`src/rtl/better_neighbor_scan_pkg.sv`:
```
// better_neighbor_scan_pkg: shared FSM encoding, datapath width and LFSR tap mask
package better_neighbor_scan_pkg;
  localparam int DATA_W = 16;
  localparam logic [DATA_W-1:0] LFSR_TAPS = 16'hB400;
  typedef enum logic [1:0] {IDLE, SCAN, DRAIN, DONE} state_t;
endpackage

```
`src/rtl/better_neighbor_scan_lfsr16.sv`:
```
// lfsr16: free-running 16-bit Galois LFSR; a nonzero seed keeps it out of the all-zero lockup state
module lfsr16
  import better_neighbor_scan_pkg::*;
#(
  parameter logic [DATA_W-1:0] SEED = 16'hACE1
) (
  input  logic              clock,
  input  logic              nrst,
  output logic [DATA_W-1:0] value
);
  always_ff @(posedge clock or negedge nrst)
    if (!nrst) value <= SEED;
    else value <= (value >> 1) ^ (value[0] ? LFSR_TAPS : '0);
endmodule

```
`src/rtl/better_neighbor_scan.sv`:
```
// better_neighbor_scan: streams neighbor costs, logs indices cheaper than the current solution.
// Define BNS_TIE_ACCEPT_EN to also accept neighbors whose cost equals the current cost.
module better_neighbor_scan
  import better_neighbor_scan_pkg::*;
#(
  parameter logic [DATA_W-1:0] LFSR_SEED = 16'hACE1
) (
  input  logic              clock,
  input  logic              nrst,
  input  logic              start_scan,
  input  logic [DATA_W-1:0] current_cost,
  input  logic [DATA_W-1:0] num_neighbors,
  output logic              nb_rd_en,
  output logic [DATA_W-1:0] nb_addr,
  input  logic [DATA_W-1:0] nb_cost,
  output logic              cand_wr_en,
  output logic [DATA_W-1:0] cand_wr_addr,
  output logic [DATA_W-1:0] cand_wr_data,
  output logic [DATA_W-1:0] betterNeighborCount,
  output logic [DATA_W-1:0] which,
  output logic              done_scan
);
  state_t state;
  logic [DATA_W-1:0] cost_q, n_q, count, idx_q, lfsr;
  logic rd_q, hit, accept;
  lfsr16 #(.SEED(LFSR_SEED)) u_lfsr (.clock(clock), .nrst(nrst), .value(lfsr));
`ifdef BNS_TIE_ACCEPT_EN
  assign hit = rd_q && (nb_cost <= cost_q);
`else
  assign hit = rd_q && (nb_cost < cost_q);
`endif
  assign accept = start_scan && (state == IDLE || state == DONE);
  // rd_q/idx_q track the read whose data is on nb_cost this cycle
  always_ff @(posedge clock or negedge nrst)
    if (!nrst) begin
      state <= IDLE;
      nb_rd_en <= 1'b0;
      nb_addr <= '0;
      cand_wr_en <= 1'b0;
      cand_wr_addr <= '0;
      cand_wr_data <= '0;
      betterNeighborCount <= '0;
      which <= '0;
      done_scan <= 1'b0;
      count <= '0;
      cost_q <= '0;
      n_q <= '0;
      idx_q <= '0;
      rd_q <= 1'b0;
    end else begin
      rd_q <= nb_rd_en;
      idx_q <= nb_addr;
      cand_wr_en <= hit;
      if (hit) begin
        cand_wr_addr <= count;
        cand_wr_data <= idx_q;
        count <= count + 16'd1;
      end
      if (accept) begin
        cost_q <= current_cost;
        n_q <= num_neighbors;
        count <= '0;
        done_scan <= 1'b0;
        nb_addr <= '0;
        nb_rd_en <= num_neighbors != '0;
        state <= num_neighbors != '0 ? SCAN : DONE;
      end else begin
        case (state)
          SCAN:
            if (nb_addr == n_q - 16'd1) begin
              nb_rd_en <= 1'b0;
              state <= DRAIN;
            end else nb_addr <= nb_addr + 16'd1;
          DRAIN: state <= DONE;
          DONE:
            if (!done_scan) begin
              done_scan <= 1'b1;
              betterNeighborCount <= count;
              which <= lfsr;
            end
          default: ;
        endcase
      end
    end
endmodule

```
`config.mk`:
```
export PLATFORM = asap7
export DESIGN_NAME = better_neighbor_scan
export DESIGN_NICKNAME = d
export VERILOG_FILES = /design/src/rtl/better_neighbor_scan_pkg.sv /design/src/rtl/better_neighbor_scan_lfsr16.sv /design/src/rtl/better_neighbor_scan.sv
export SDC_FILE = /design/constraint.sdc
export NUM_CORES = 1
export LEC_CHECK = 0
export BUFFER_PORTS_ARGS = -buffer_cell BUFx2_ASAP7_75t_R
export CORE_ASPECT_RATIO = 0.5
export CORE_UTILIZATION = 38
export CORNER = BC
export CTS_BUF_LIST = BUFx4_ASAP7_75t_R
export CTS_CLUSTER_SIZE = 8
export DETAILED_ROUTE_END_ITERATION = 6
export PLACE_DENSITY = 0.6
export SYNTH_ARGS = -nofsm -noshare
export SYNTH_HDL_FRONTEND = slang
export SYNTH_SLANG_ARGS = --single-unit
```
`constraint.sdc`:
```
# times in ps, capacitances in fF
create_clock -name clock -period 450 [get_ports clock]
set_clock_uncertainty 15 [all_clocks]
set_input_delay 90 -clock clock [delete_from_list [all_inputs] [get_ports clock]]
set_output_delay 90 -clock clock [all_outputs]
set_load 0.5 [all_outputs]
```
==> results.toml, run 1 <==
[drt]
dr.first_iter.drc_count = 113
drtPass1Iterations = 4
drc = 0
wl_per_cell_um = 1.91
dr_wl_m4_um = 137
dr_wl_m3_mm = 1.06
wl_m2_um = 882
postRouteAntennaNets = 0
wirelength_mm = 2.16
via_count = 7426
drt-vias-per-instance = 6.55

[cells_and_area]
seqCellArea_um2 = 62.9
fill_cells = 1566
nets = 1083
final_util_pct = 45.3
drive_above_1_share_pct = 29.8
multi_input_area_um2 = 43.4
area_growth_pct = 17.9
num_antenna_cells = 0

[synth]
synth.avg_cell_area_um2 = 0.154
netlist_area_um2 = 114
synth_cell_types = 36
synth_seq_cells = 166
ys_seq_area_share_pct = 55.1
yosys_warnings = 1
synth_common_cells = "DFFASRHQNx1, INVx1, NAND2x1"
yosys-top-cells-area = "DFFASRHQNx1, OA21x2, NAND2x1"
synth.largest_area_cell = "DFFASRHQNx1"
synth_top_flop_cell = "DFFASRHQNx1"
synth_most_common_cell = "DFFASRHQNx1"
netlist_instances = 743
postSynth.asyncResetShare_pct = 100
netlist.area_leader.share_pct = 55.1

[sta]
grt_setup_unrepaired = "no"
slew_viol_final = 0
max_slew_margin_pct = 35.0
hold_violations = 0
fin_crit_sh_pct = 74.5
fmax_mhz = 2980
period_minus_slack_ps = 335
finalSetupViolations = 0
worst_slew_pin_slew_ps = 208
fin_setup_tns_ps = 0
hold_ws_ps = 19.7

[setup_path]
required_ps = 478
worstPathMaxFanout = 10
critical-path-slowest-cell = "DFFASRHQNx1"
end_kind = "flip-flop"
cpMostUsedCell = "AND4x1"
worstReg2RegStart = "n_q[0]"
endpoint = "nb_addr[10]"
cp_cell_sequence = "AND4x1, AND4x2, AND4x1, NOR3x1, OR5x1, OAI21x1, OR4x1, AND3x1"
reg2reg_depth = 8
worst_r2r_endpoint = "nb_addr[10]"
arrival_ps = 364
reg2reg_slack_ps = 115
startpoint_type = "flip-flop"
critPathLaunch = "n_q[0]"
criticalPathCategory = "reg -> reg"
critical-path-max-stage-delay_ps = 56

[power]
cellPowerDensity_nw_per_um2 = 17000
worst_ir_drop_vdd_mv = 3.69
leakage_uw = 0.0611

[floorplanning]
die_y_um = 14.3
dieArea_um2 = 378
die_w_um = 26.5
core_area_um2 = 297
pin_count = 134
initial_utilization_pct = 38.4
fp-row-count = 45

[clock_tree]
cts-root-buf = "BUFx4"
cts.sinks = 166
cts_resized = 0
clk_latency_ps = 58
cts.path.max_buffers = 2
cts_made_buffers = 17
postCtsSetupBuffers = 0
path_clk_slew_ps = 19
cts_tree = "done"
cts_max_level = 4
holdBufCountCts = 0

[global_routing]
first_global_vias = 7052
grt_overflow = 0
grt_start_max_net_pins = 74
grt.total_usage_pct = 7.19
grt_pass1_wl_mm = 3.49

[status]
status = "finished clean"

[place]
place_hpwl_mm = 1.59
io_buffer_count = 133
routabilityCongestion = 0.548

[hold_path]
hp-class = "reg -> reg"

[run]
drv_cap = 0
==> layout make-up <==
type                            count  area share [%]
Sequential cell                   166            46.8
Multi-Input combinational cell    429            32.3
Timing Repair Buffer              142            7.93
Tie cell                          166            5.40
Inverter                          110            3.59
Tap cell                           90            1.95
Clock buffer                       20            1.52
Clock inverter                     10           0.553
==> stage by stage <==
step	setup WS [ps]	area (um2)	std cells	power (uW)
after floorplan	136	121	908	1760
after global placement	87.4	132	1103	1990
after global routing	103	135	1133	2390
final	115	135	1133	2290
after detailed placement	82.1	132	1103	2000
after CTS	116	135	1133	2310
==> where the power goes <==
part	total (uW)	switching, uW	internal (uW)	leakage, uW
clock	310	194	117	0.00203
combinational	1020	442	575	0.0405
sequential	964	164	800	0.0185
==> sequential cells by signal, indices dropped and copies added (netlist names), 2 cells and up <==
name,count
count,16
u_lfsr.value,16
idx_q,16
state,2
betterNeighborCount,16
cost_q,16
cand_wr_data,16
nb_addr,16
which,16
n_q,16
cand_wr_addr,16
==> worst min-delay path by stage <==
stage / depth (start not counted) / slack [ps] / startpoint / to
after global routing: 1 / 20 / nb_rd_en / rd_q
after floorplan: 1 / 21 / u_lfsr.value[1] / u_lfsr.value[0]
after global placement: 1 / 22 / u_lfsr.value[4] / u_lfsr.value[3]
after CTS: 1 / 20 / u_lfsr.value[3] / u_lfsr.value[2]
final: 1 / 20 / u_lfsr.value[1] / u_lfsr.value[0]
after detailed placement: 1 / 21 / u_lfsr.value[9] / u_lfsr.value[8]
==> logic make-up (layout without fill, tap and decap cells) <==
family | count (synthesis) | in the layout | synth area share, %
fa+ha+maj | 1 | 1 | 0.115
xor+xnor | 25 | 25 | 3.51
compound gates | 172 | 172 | 15.8
buf+inv | 147 | 282 | 6.78
flops | 166 | 166 | 55.1
other cells | 1 | 166 | 0.0383
simple gates | 231 | 231 | 18.6
==> cells in the final DEF, fill, tap and decap left out, types with 5 or more instances in the layout <==
master,netlist,routed
OA21x2,75,75
NAND2x1,81,81
DFFASRHQNx1,166,166
BUFx3,1,7
OR3x1,20,20
INVx1,110,109
OR5x1,5,5
NOR2x1,39,39
AOI21x1,7,7
XOR2x2,16,16
BUFx4,0,20
AND2x2,17,17
XNOR2x2,9,9
BUFx2,33,132
TIEHIx1,1,166
OAI21x1,10,10
AO22x1,6,6
OA211x2,6,6
AND4x1,8,8
OR4x1,13,13
AND3x1,30,29
AO21x1,54,54
OR2x2,8,8
==> worst max-delay path: cells and delay by family (launching register included) <==
family,cells,cell delay [ps]
flip-flops,1,56
AO/OA/AOI/OAI,1,34
AND/OR/NAND/NOR,7,213
==> per-layer routing <==
layer	global-route usage [%]	up-vias	part of all wire [%]
M1	-	2830	-
M2	16.2	4139	41
M3	14.2	335	49
M4	2.51	122	6.3
M5	2.33	0	3.9
M6	0	0	0
M7	0	-	0
Power figures use the tool's default switching activity.
==> run 2, diff against run 1 <==
--- a/config.mk
+++ b/config.mk
@@ -5,6 +5,7 @@
 export SDC_FILE = /design/constraint.sdc
 export NUM_CORES = 1
 export LEC_CHECK = 0
+export ABC_AREA = 1
 export BUFFER_PORTS_ARGS = -buffer_cell BUFx2_ASAP7_75t_R
 export CORE_ASPECT_RATIO = 0.5
 export CORE_UTILIZATION = 38
@@ -12,7 +13,7 @@
 export CTS_BUF_LIST = BUFx4_ASAP7_75t_R
 export CTS_CLUSTER_SIZE = 8
 export DETAILED_ROUTE_END_ITERATION = 6
-export PLACE_DENSITY = 0.6
+export PLACE_DENSITY = 0.59
 export SYNTH_ARGS = -nofsm -noshare
 export SYNTH_HDL_FRONTEND = slang
 export SYNTH_SLANG_ARGS = --single-unit
==> constraint.sdc (replaced) <==
# times in ps, capacitances in fF
create_clock -name clock -period 321 [get_ports clock]
set_clock_uncertainty 15 [all_clocks]
set_input_delay 64.2 -clock clock [delete_from_list [all_inputs] [get_ports clock]]
set_output_delay 64.2 -clock clock [all_outputs]
set_load 0.5 [all_outputs]
==> run 2 against run 1 <==
  * Flip-flop and latch count stayed put
  * First-iteration DRC count is 65% higher
  * Wire length is 7.1% higher
  * Combinational power is 69% higher
  * Die area is 8.7% higher
  * Cell count is 19% higher
  * Critical path depth is 6 higher
  * Sequential share of layout area is 5.1 points lower
  * Critical path type unchanged
  * Cell area is 12% higher
  * Critical endpoint is now nb_addr[0]
==> results.toml, run 2 <==
[sta]
max_slew_margin_pct = 66.0
hold_violations = 0
fin_crit_sh_pct = 91.6
finalSetupViolations = 0
period_minus_slack_ps = 294
fmax_mhz = 3400
slew_viol_final = 0
grt_setup_unrepaired = "no"
fin_setup_tns_ps = 0
worst_slew_pin_slew_ps = 109

[synth]
yosys_warnings = 1
netlist.area_leader.share_pct = 50.2
synth.avg_cell_area_um2 = 0.142
postSynth.asyncResetShare_pct = 100
synth_comb_area_leader = "simple AND/OR/NAND/NOR gates"
netlist_area_um2 = 125
synth_top_flop_cell = "DFFASRHQNx1"
synthSimpleGateAreaFrac_pct = 22.1
synth_xor_area_share_pct = 2.97
synth_common_cells = "DFFASRHQNx1, INVx1, NOR2x1"
synth_seq_cells = 166
synth_compound_area_share_pct = 16.6
synth_cell_types = 33
netlist_instances = 883
synth_most_common_cell = "DFFASRHQNx1"
ys_seq_area_share_pct = 50.2
synth.largest_area_cell = "DFFASRHQNx1"
synth_fa_ha_area_share_pct = 0.105
yosys-top-cells-area = "DFFASRHQNx1, NOR2x1, AO21x1"

[clock_tree]
cts.sinks = 166
clk_latency_ps = 58
path_clk_slew_ps = 20
cts_made_buffers = 17
cts_max_level = 4
cts_tree = "done"
cts.path.max_buffers = 2
postCtsSetupBuffers = 0
cts_resized = 0
cts-root-buf = "BUFx4"
holdBufCountCts = 30

[floorplanning]
pin_count = 134
fp-row-count = 47
dieArea_um2 = 411
die_y_um = 14.8
initial_utilization_pct = 38.6
die_w_um = 27.7
core_area_um2 = 325

[global_routing]
grt_start_max_net_pins = 55
grt.total_usage_pct = 7.21
grt_overflow = 0
grt_pass1_wl_mm = 3.85
grt_util_m2_pct = 16.0
m4_usage_pct = 2.40
top_usage_layer = "M2"
grt_use_m3_pct = 14.7
first_global_vias = 7969

[drt]
via_count = 8183
wirelength_mm = 2.32
postRouteAntennaNets = 0
drc = 0
wl_per_cell_um = 1.71
drtPass1Iterations = 4
drt-vias-per-instance = 6.05
dr.first_iter.drc_count = 186

[status]
status = "finished clean"

[setup_path]
worstPathMaxFanout = 11
criticalPathCategory = "reg -> reg"
required_ps = 351
end_kind = "flip-flop"
startpoint_type = "flip-flop"
arrival_ps = 324
reg2reg_slack_ps = 27

[power]
worst_ir_drop_vdd_mv = 6.27
leakage_uw = 0.0696
cellPowerDensity_nw_per_um2 = 22700
power_uw = 3420

[cells_and_area]
fill_cells = 1736
area_growth_pct = 20.6
drive_above_1_share_pct = 25.2
stdcell_count = 1352
num_antenna_cells = 0
nets = 1272
layout_common_cells = "DFFASRHQNx1, TIEHIx1, INVx1, BUFx2, NOR2x1"

[place]
io_buffer_count = 133
placed_cells = 1287
place_hpwl_mm = 1.76
routabilityCongestion = 0.540

[hold_path]
hp-class = "in -> async"

[run]
drv_cap = 0
==> run 2: cell types whose count changed in the layout (fill, tap and decap cells not counted), sizes merged, moves of 6 or more <==
cell   delta
AO21     +43
INV      +61
AND4      -7
BUF      +42
OR3      -19
AOI21    +31
OR4       -8
OA21     -51
AND3     -15
NAND3    +12
OAI21    +29
NOR2    +109
NAND2    -10
OA211     -6
==> run 2: path summary, 6_finish.rpt <==
path | startpoint | end | depth (start not counted)
max reg2reg | n_q[3] | nb_addr[0] | 14
max in group asynchronous | nrst | n_q[4] | 3
max | n_q[3] | nb_addr[0] | 14
min reg2reg | u_lfsr.value[2] | u_lfsr.value[1] | 1
min | nrst | which[12] | 2
min in group clock | start_scan | state[1] | 4
==> run 2: cell type report <==
cell class / instances / area (um2) / share of cell area (%)
inverter: 166 / 7.28 / 4.82
tap: 118 / 3.44 / 2.28
timing repair buffer: 187 / 14.7 / 9.70
multi-input combinational: 517 / 52.4 / 34.7
sequential: 166 / 62.9 / 41.7
tie: 166 / 7.26 / 4.81
clock buffer: 17 / 1.74 / 1.15
clock inverter: 15 / 1.30 / 0.859
==> run 2: worst max-delay path: stages, from the launching register on <==
cell	delay, ps
DFFASRHQNx1	60
NAND2x2	19
NOR2x2	18
NAND2x2	20
NOR2x2	16
NAND2x1	14
OAI21x1	15
INVx2	8
NAND2x1	10
NAND2x1	10
NOR2x1	11
AOI21x1	18
BUFx6f	22
NOR2x1	11
NOR2x1	9
==> run 2: logic make-up after synthesis <==
kind of cell             Yosys count
buffers and inverters            199
AO/OA/AOI/OAI                    204
adder cells (fa/ha/maj)            1
flip-flops                       166
other                              1
XOR/XNOR                          23
AND/OR/NAND/NOR                  289
==> run 2: power by group <==
| group | internal (uW) | total, uW | leakage [uW] | switching [uW] |
|---|---|---|---|---|
| registers | 1040 | 1240 | 0.0181 | 204 |
| logic | 791 | 1720 | 0.0492 | 926 |
| clock network | 156 | 462 | 0.00226 | 306 |
| total | 1990 | 3420 | 0.0696 | 1440 |
==> run 2: per-stage QoR <==
stage	setup WS, ps	hold slack [ps]	util [%]	area, um2
global route	15.0	6.67	46.5	151
finish	26.9	10.0	46.5	151
global placement	33.8	21.8	44.8	146
CTS	26.6	0.0732	46.4	151
floorplan	31.0	20.1	-	132
detailed placement	30.1	21.3	44.8	146
==> run 2: routing by layer <==
metal | vias up | wire [um]
M1 | 3232 | -
M2 | 4522 | 911
M3 | 301 | 1180
M4 | 128 | 135
M5 | 0 | 91
M6 | 0 | 0
M7 | - | 0
==> run 3, diff against run 2 <==
--- a/config.mk
+++ b/config.mk
@@ -13,7 +13,6 @@
 export CTS_BUF_LIST = BUFx4_ASAP7_75t_R
 export CTS_CLUSTER_SIZE = 8
 export DETAILED_ROUTE_END_ITERATION = 6
-export PLACE_DENSITY = 0.59
 export SYNTH_ARGS = -nofsm -noshare
 export SYNTH_HDL_FRONTEND = slang
 export SYNTH_SLANG_ARGS = --single-unit
==> run 3 against run 2 <==
  * Cell area barely moved
  * Largest cell class unchanged
  * Wire length fell by 0.17%
  * Via count rose by 0.89%
  * Highest routed layer unchanged
  * Sequential power barely moved
  * Non-clock buffer count fell by 1
  * Critical path depth did not move
==> results.toml, run 3 (synthesized netlist as in run 2, its figures left out) <==
[sta]
slew_viol_final = 0
fin_crit_sh_pct = 92.2
fin_setup_tns_ps = 0
hold_violations = 0
worst_slew_pin_slew_ps = 119
finalSetupViolations = 0
grt_setup_unrepaired = "no"
hold_ws_ps = 10.9
fin_ws_ps = 25.0
period_minus_slack_ps = 296
max_slew_margin_pct = 62.9
fmax_mhz = 3380

[power]
worst_ir_drop_vdd_mv = 7.46
leakage_uw = 0.0691
cellPowerDensity_nw_per_um2 = 22600
power_uw = 3420

[setup_path]
criticalPathCategory = "reg -> reg"
reg2reg_depth = 14
required_ps = 350
critical-path-max-stage-delay_ps = 60
startpoint_type = "flip-flop"
end_kind = "flip-flop"
worst_r2r_endpoint = "nb_addr[15]"
critical-path-slowest-cell = "DFFASRHQNx1"
cp_cell_sequence = "NAND2x2, NOR2x2, NAND2x2, NOR2x2, NAND2x1, OAI21x1, INVx2, NAND2x1, NAND2x1, NOR2x1, AOI21x1, BUFx3, OAI21x1, NAND2x2"
worstReg2RegStart = "n_q[3]"
reg2reg_slack_ps = 25
worstPathMaxFanout = 16
arrival_ps = 325

[clock_tree]
path_clk_slew_ps = 22
cts_made_buffers = 17
cts.path.max_buffers = 2
cts_max_level = 4
cts.sinks = 166
cts_resized = 0
cts_tree = "done"
clk_latency_ps = 58
cts-root-buf = "BUFx4"

[global_routing]
grt.total_usage_pct = 7.05
first_global_vias = 7901
grt_start_max_net_pins = 45
grt_pass1_wl_mm = 3.77
grt_overflow = 0

[drt]
wl_per_cell_um = 1.71
drtPass1Iterations = 4
postRouteAntennaNets = 0
via_count = 8256
dr.first_iter.drc_count = 180
drt-vias-per-instance = 6.11
wirelength_mm = 2.31
drc = 0

[cells_and_area]
num_antenna_cells = 0
stdcell_count = 1351
nets = 1271
fill_cells = 1723
area_growth_pct = 20.6
layout_common_cells = "DFFASRHQNx1, TIEHIx1, INVx1, BUFx2, NOR2x1"
drive_above_1_share_pct = 25.1

[floorplanning]
die_y_um = 14.8
core_area_um2 = 325
dieArea_um2 = 411
initial_utilization_pct = 38.6
pin_count = 134
fp-row-count = 47
die_w_um = 27.7

[place]
pre_cts_ws_ps = 28.4
place_hpwl_mm = 1.76
io_buffer_count = 133
placed_cells = 1286
routabilityCongestion = 0.542

[hold_path]
hp-class = "in -> async"

[status]
status = "finished clean"

[run]
drv_cap = 0
-- run 3: power by group --
part | leakage (uW) | switching, uW | total (uW) | internal (uW)
clock network | 0.00232 | 306 | 469 | 163
registers | 0.0181 | 205 | 1250 | 1040
logic | 0.0487 | 923 | 1710 | 785
-- run 3: how the worst max path moves through the flow --
stage / end / startpoint / slack, ps
5_1_grt: nb_addr[15] / n_q[3] / 13
6_report: nb_addr[15] / n_q[3] / 25
4_1_cts: nb_addr[11] / n_q[3] / 25
3_5_place_dp: nb_addr[11] / n_q[3] / 28
2_1_floorplan: nb_addr[12] / n_q[0] / 31
3_3_place_gp: nb_addr[12] / n_q[3] / 32
-- run 3: worst max-delay path, delay by kind of cell (launching register included) --
family	cells	cell delay, ps
AO/OA/AOI/OAI	3	38
flip-flops	1	60
AND/OR/NAND/NOR	9	128
buffers and inverters	2	37
-- run 3: stage by stage --
| stage | util (%) | instance area, um2 |
|---|---|---|
| floorplan | - | 132 |
| global placement | 44.7 | 145 |
| detailed placement | 44.7 | 145 |
| CTS | 46.4 | 151 |
| global route | 46.5 | 151 |
| finish | 46.5 | 151 |
-- run 3: what timing repair did --
action | CTS | global route
hold buffers | 28 | 5
hold endpoints to repair | 29 | 5
setup buffers | 0 | 0
-- run 3: layout make-up --
class | instances | area, um2 | share of cell area (%)
clock buffer | 18 | 1.84 | 1.22
clock inverter | 14 | 1.68 | 1.11
inverter | 166 | 7.28 | 4.82
multi-input combinational | 517 | 52.4 | 34.7
sequential | 166 | 62.9 | 41.6
tap | 118 | 3.44 | 2.28
tie | 166 | 7.26 | 4.81
timing repair buffer | 186 | 14.3 | 9.45
-- run 3: metal layers --
layer	wire, um	track usage, %	vias to the layer above
M5	94	2.28	0
M6	0	0	0
M4	123	2.30	119
M2	899	15.3	4616
M1	-	-	3232
M7	0	0	-
M3	1200	14.5	289
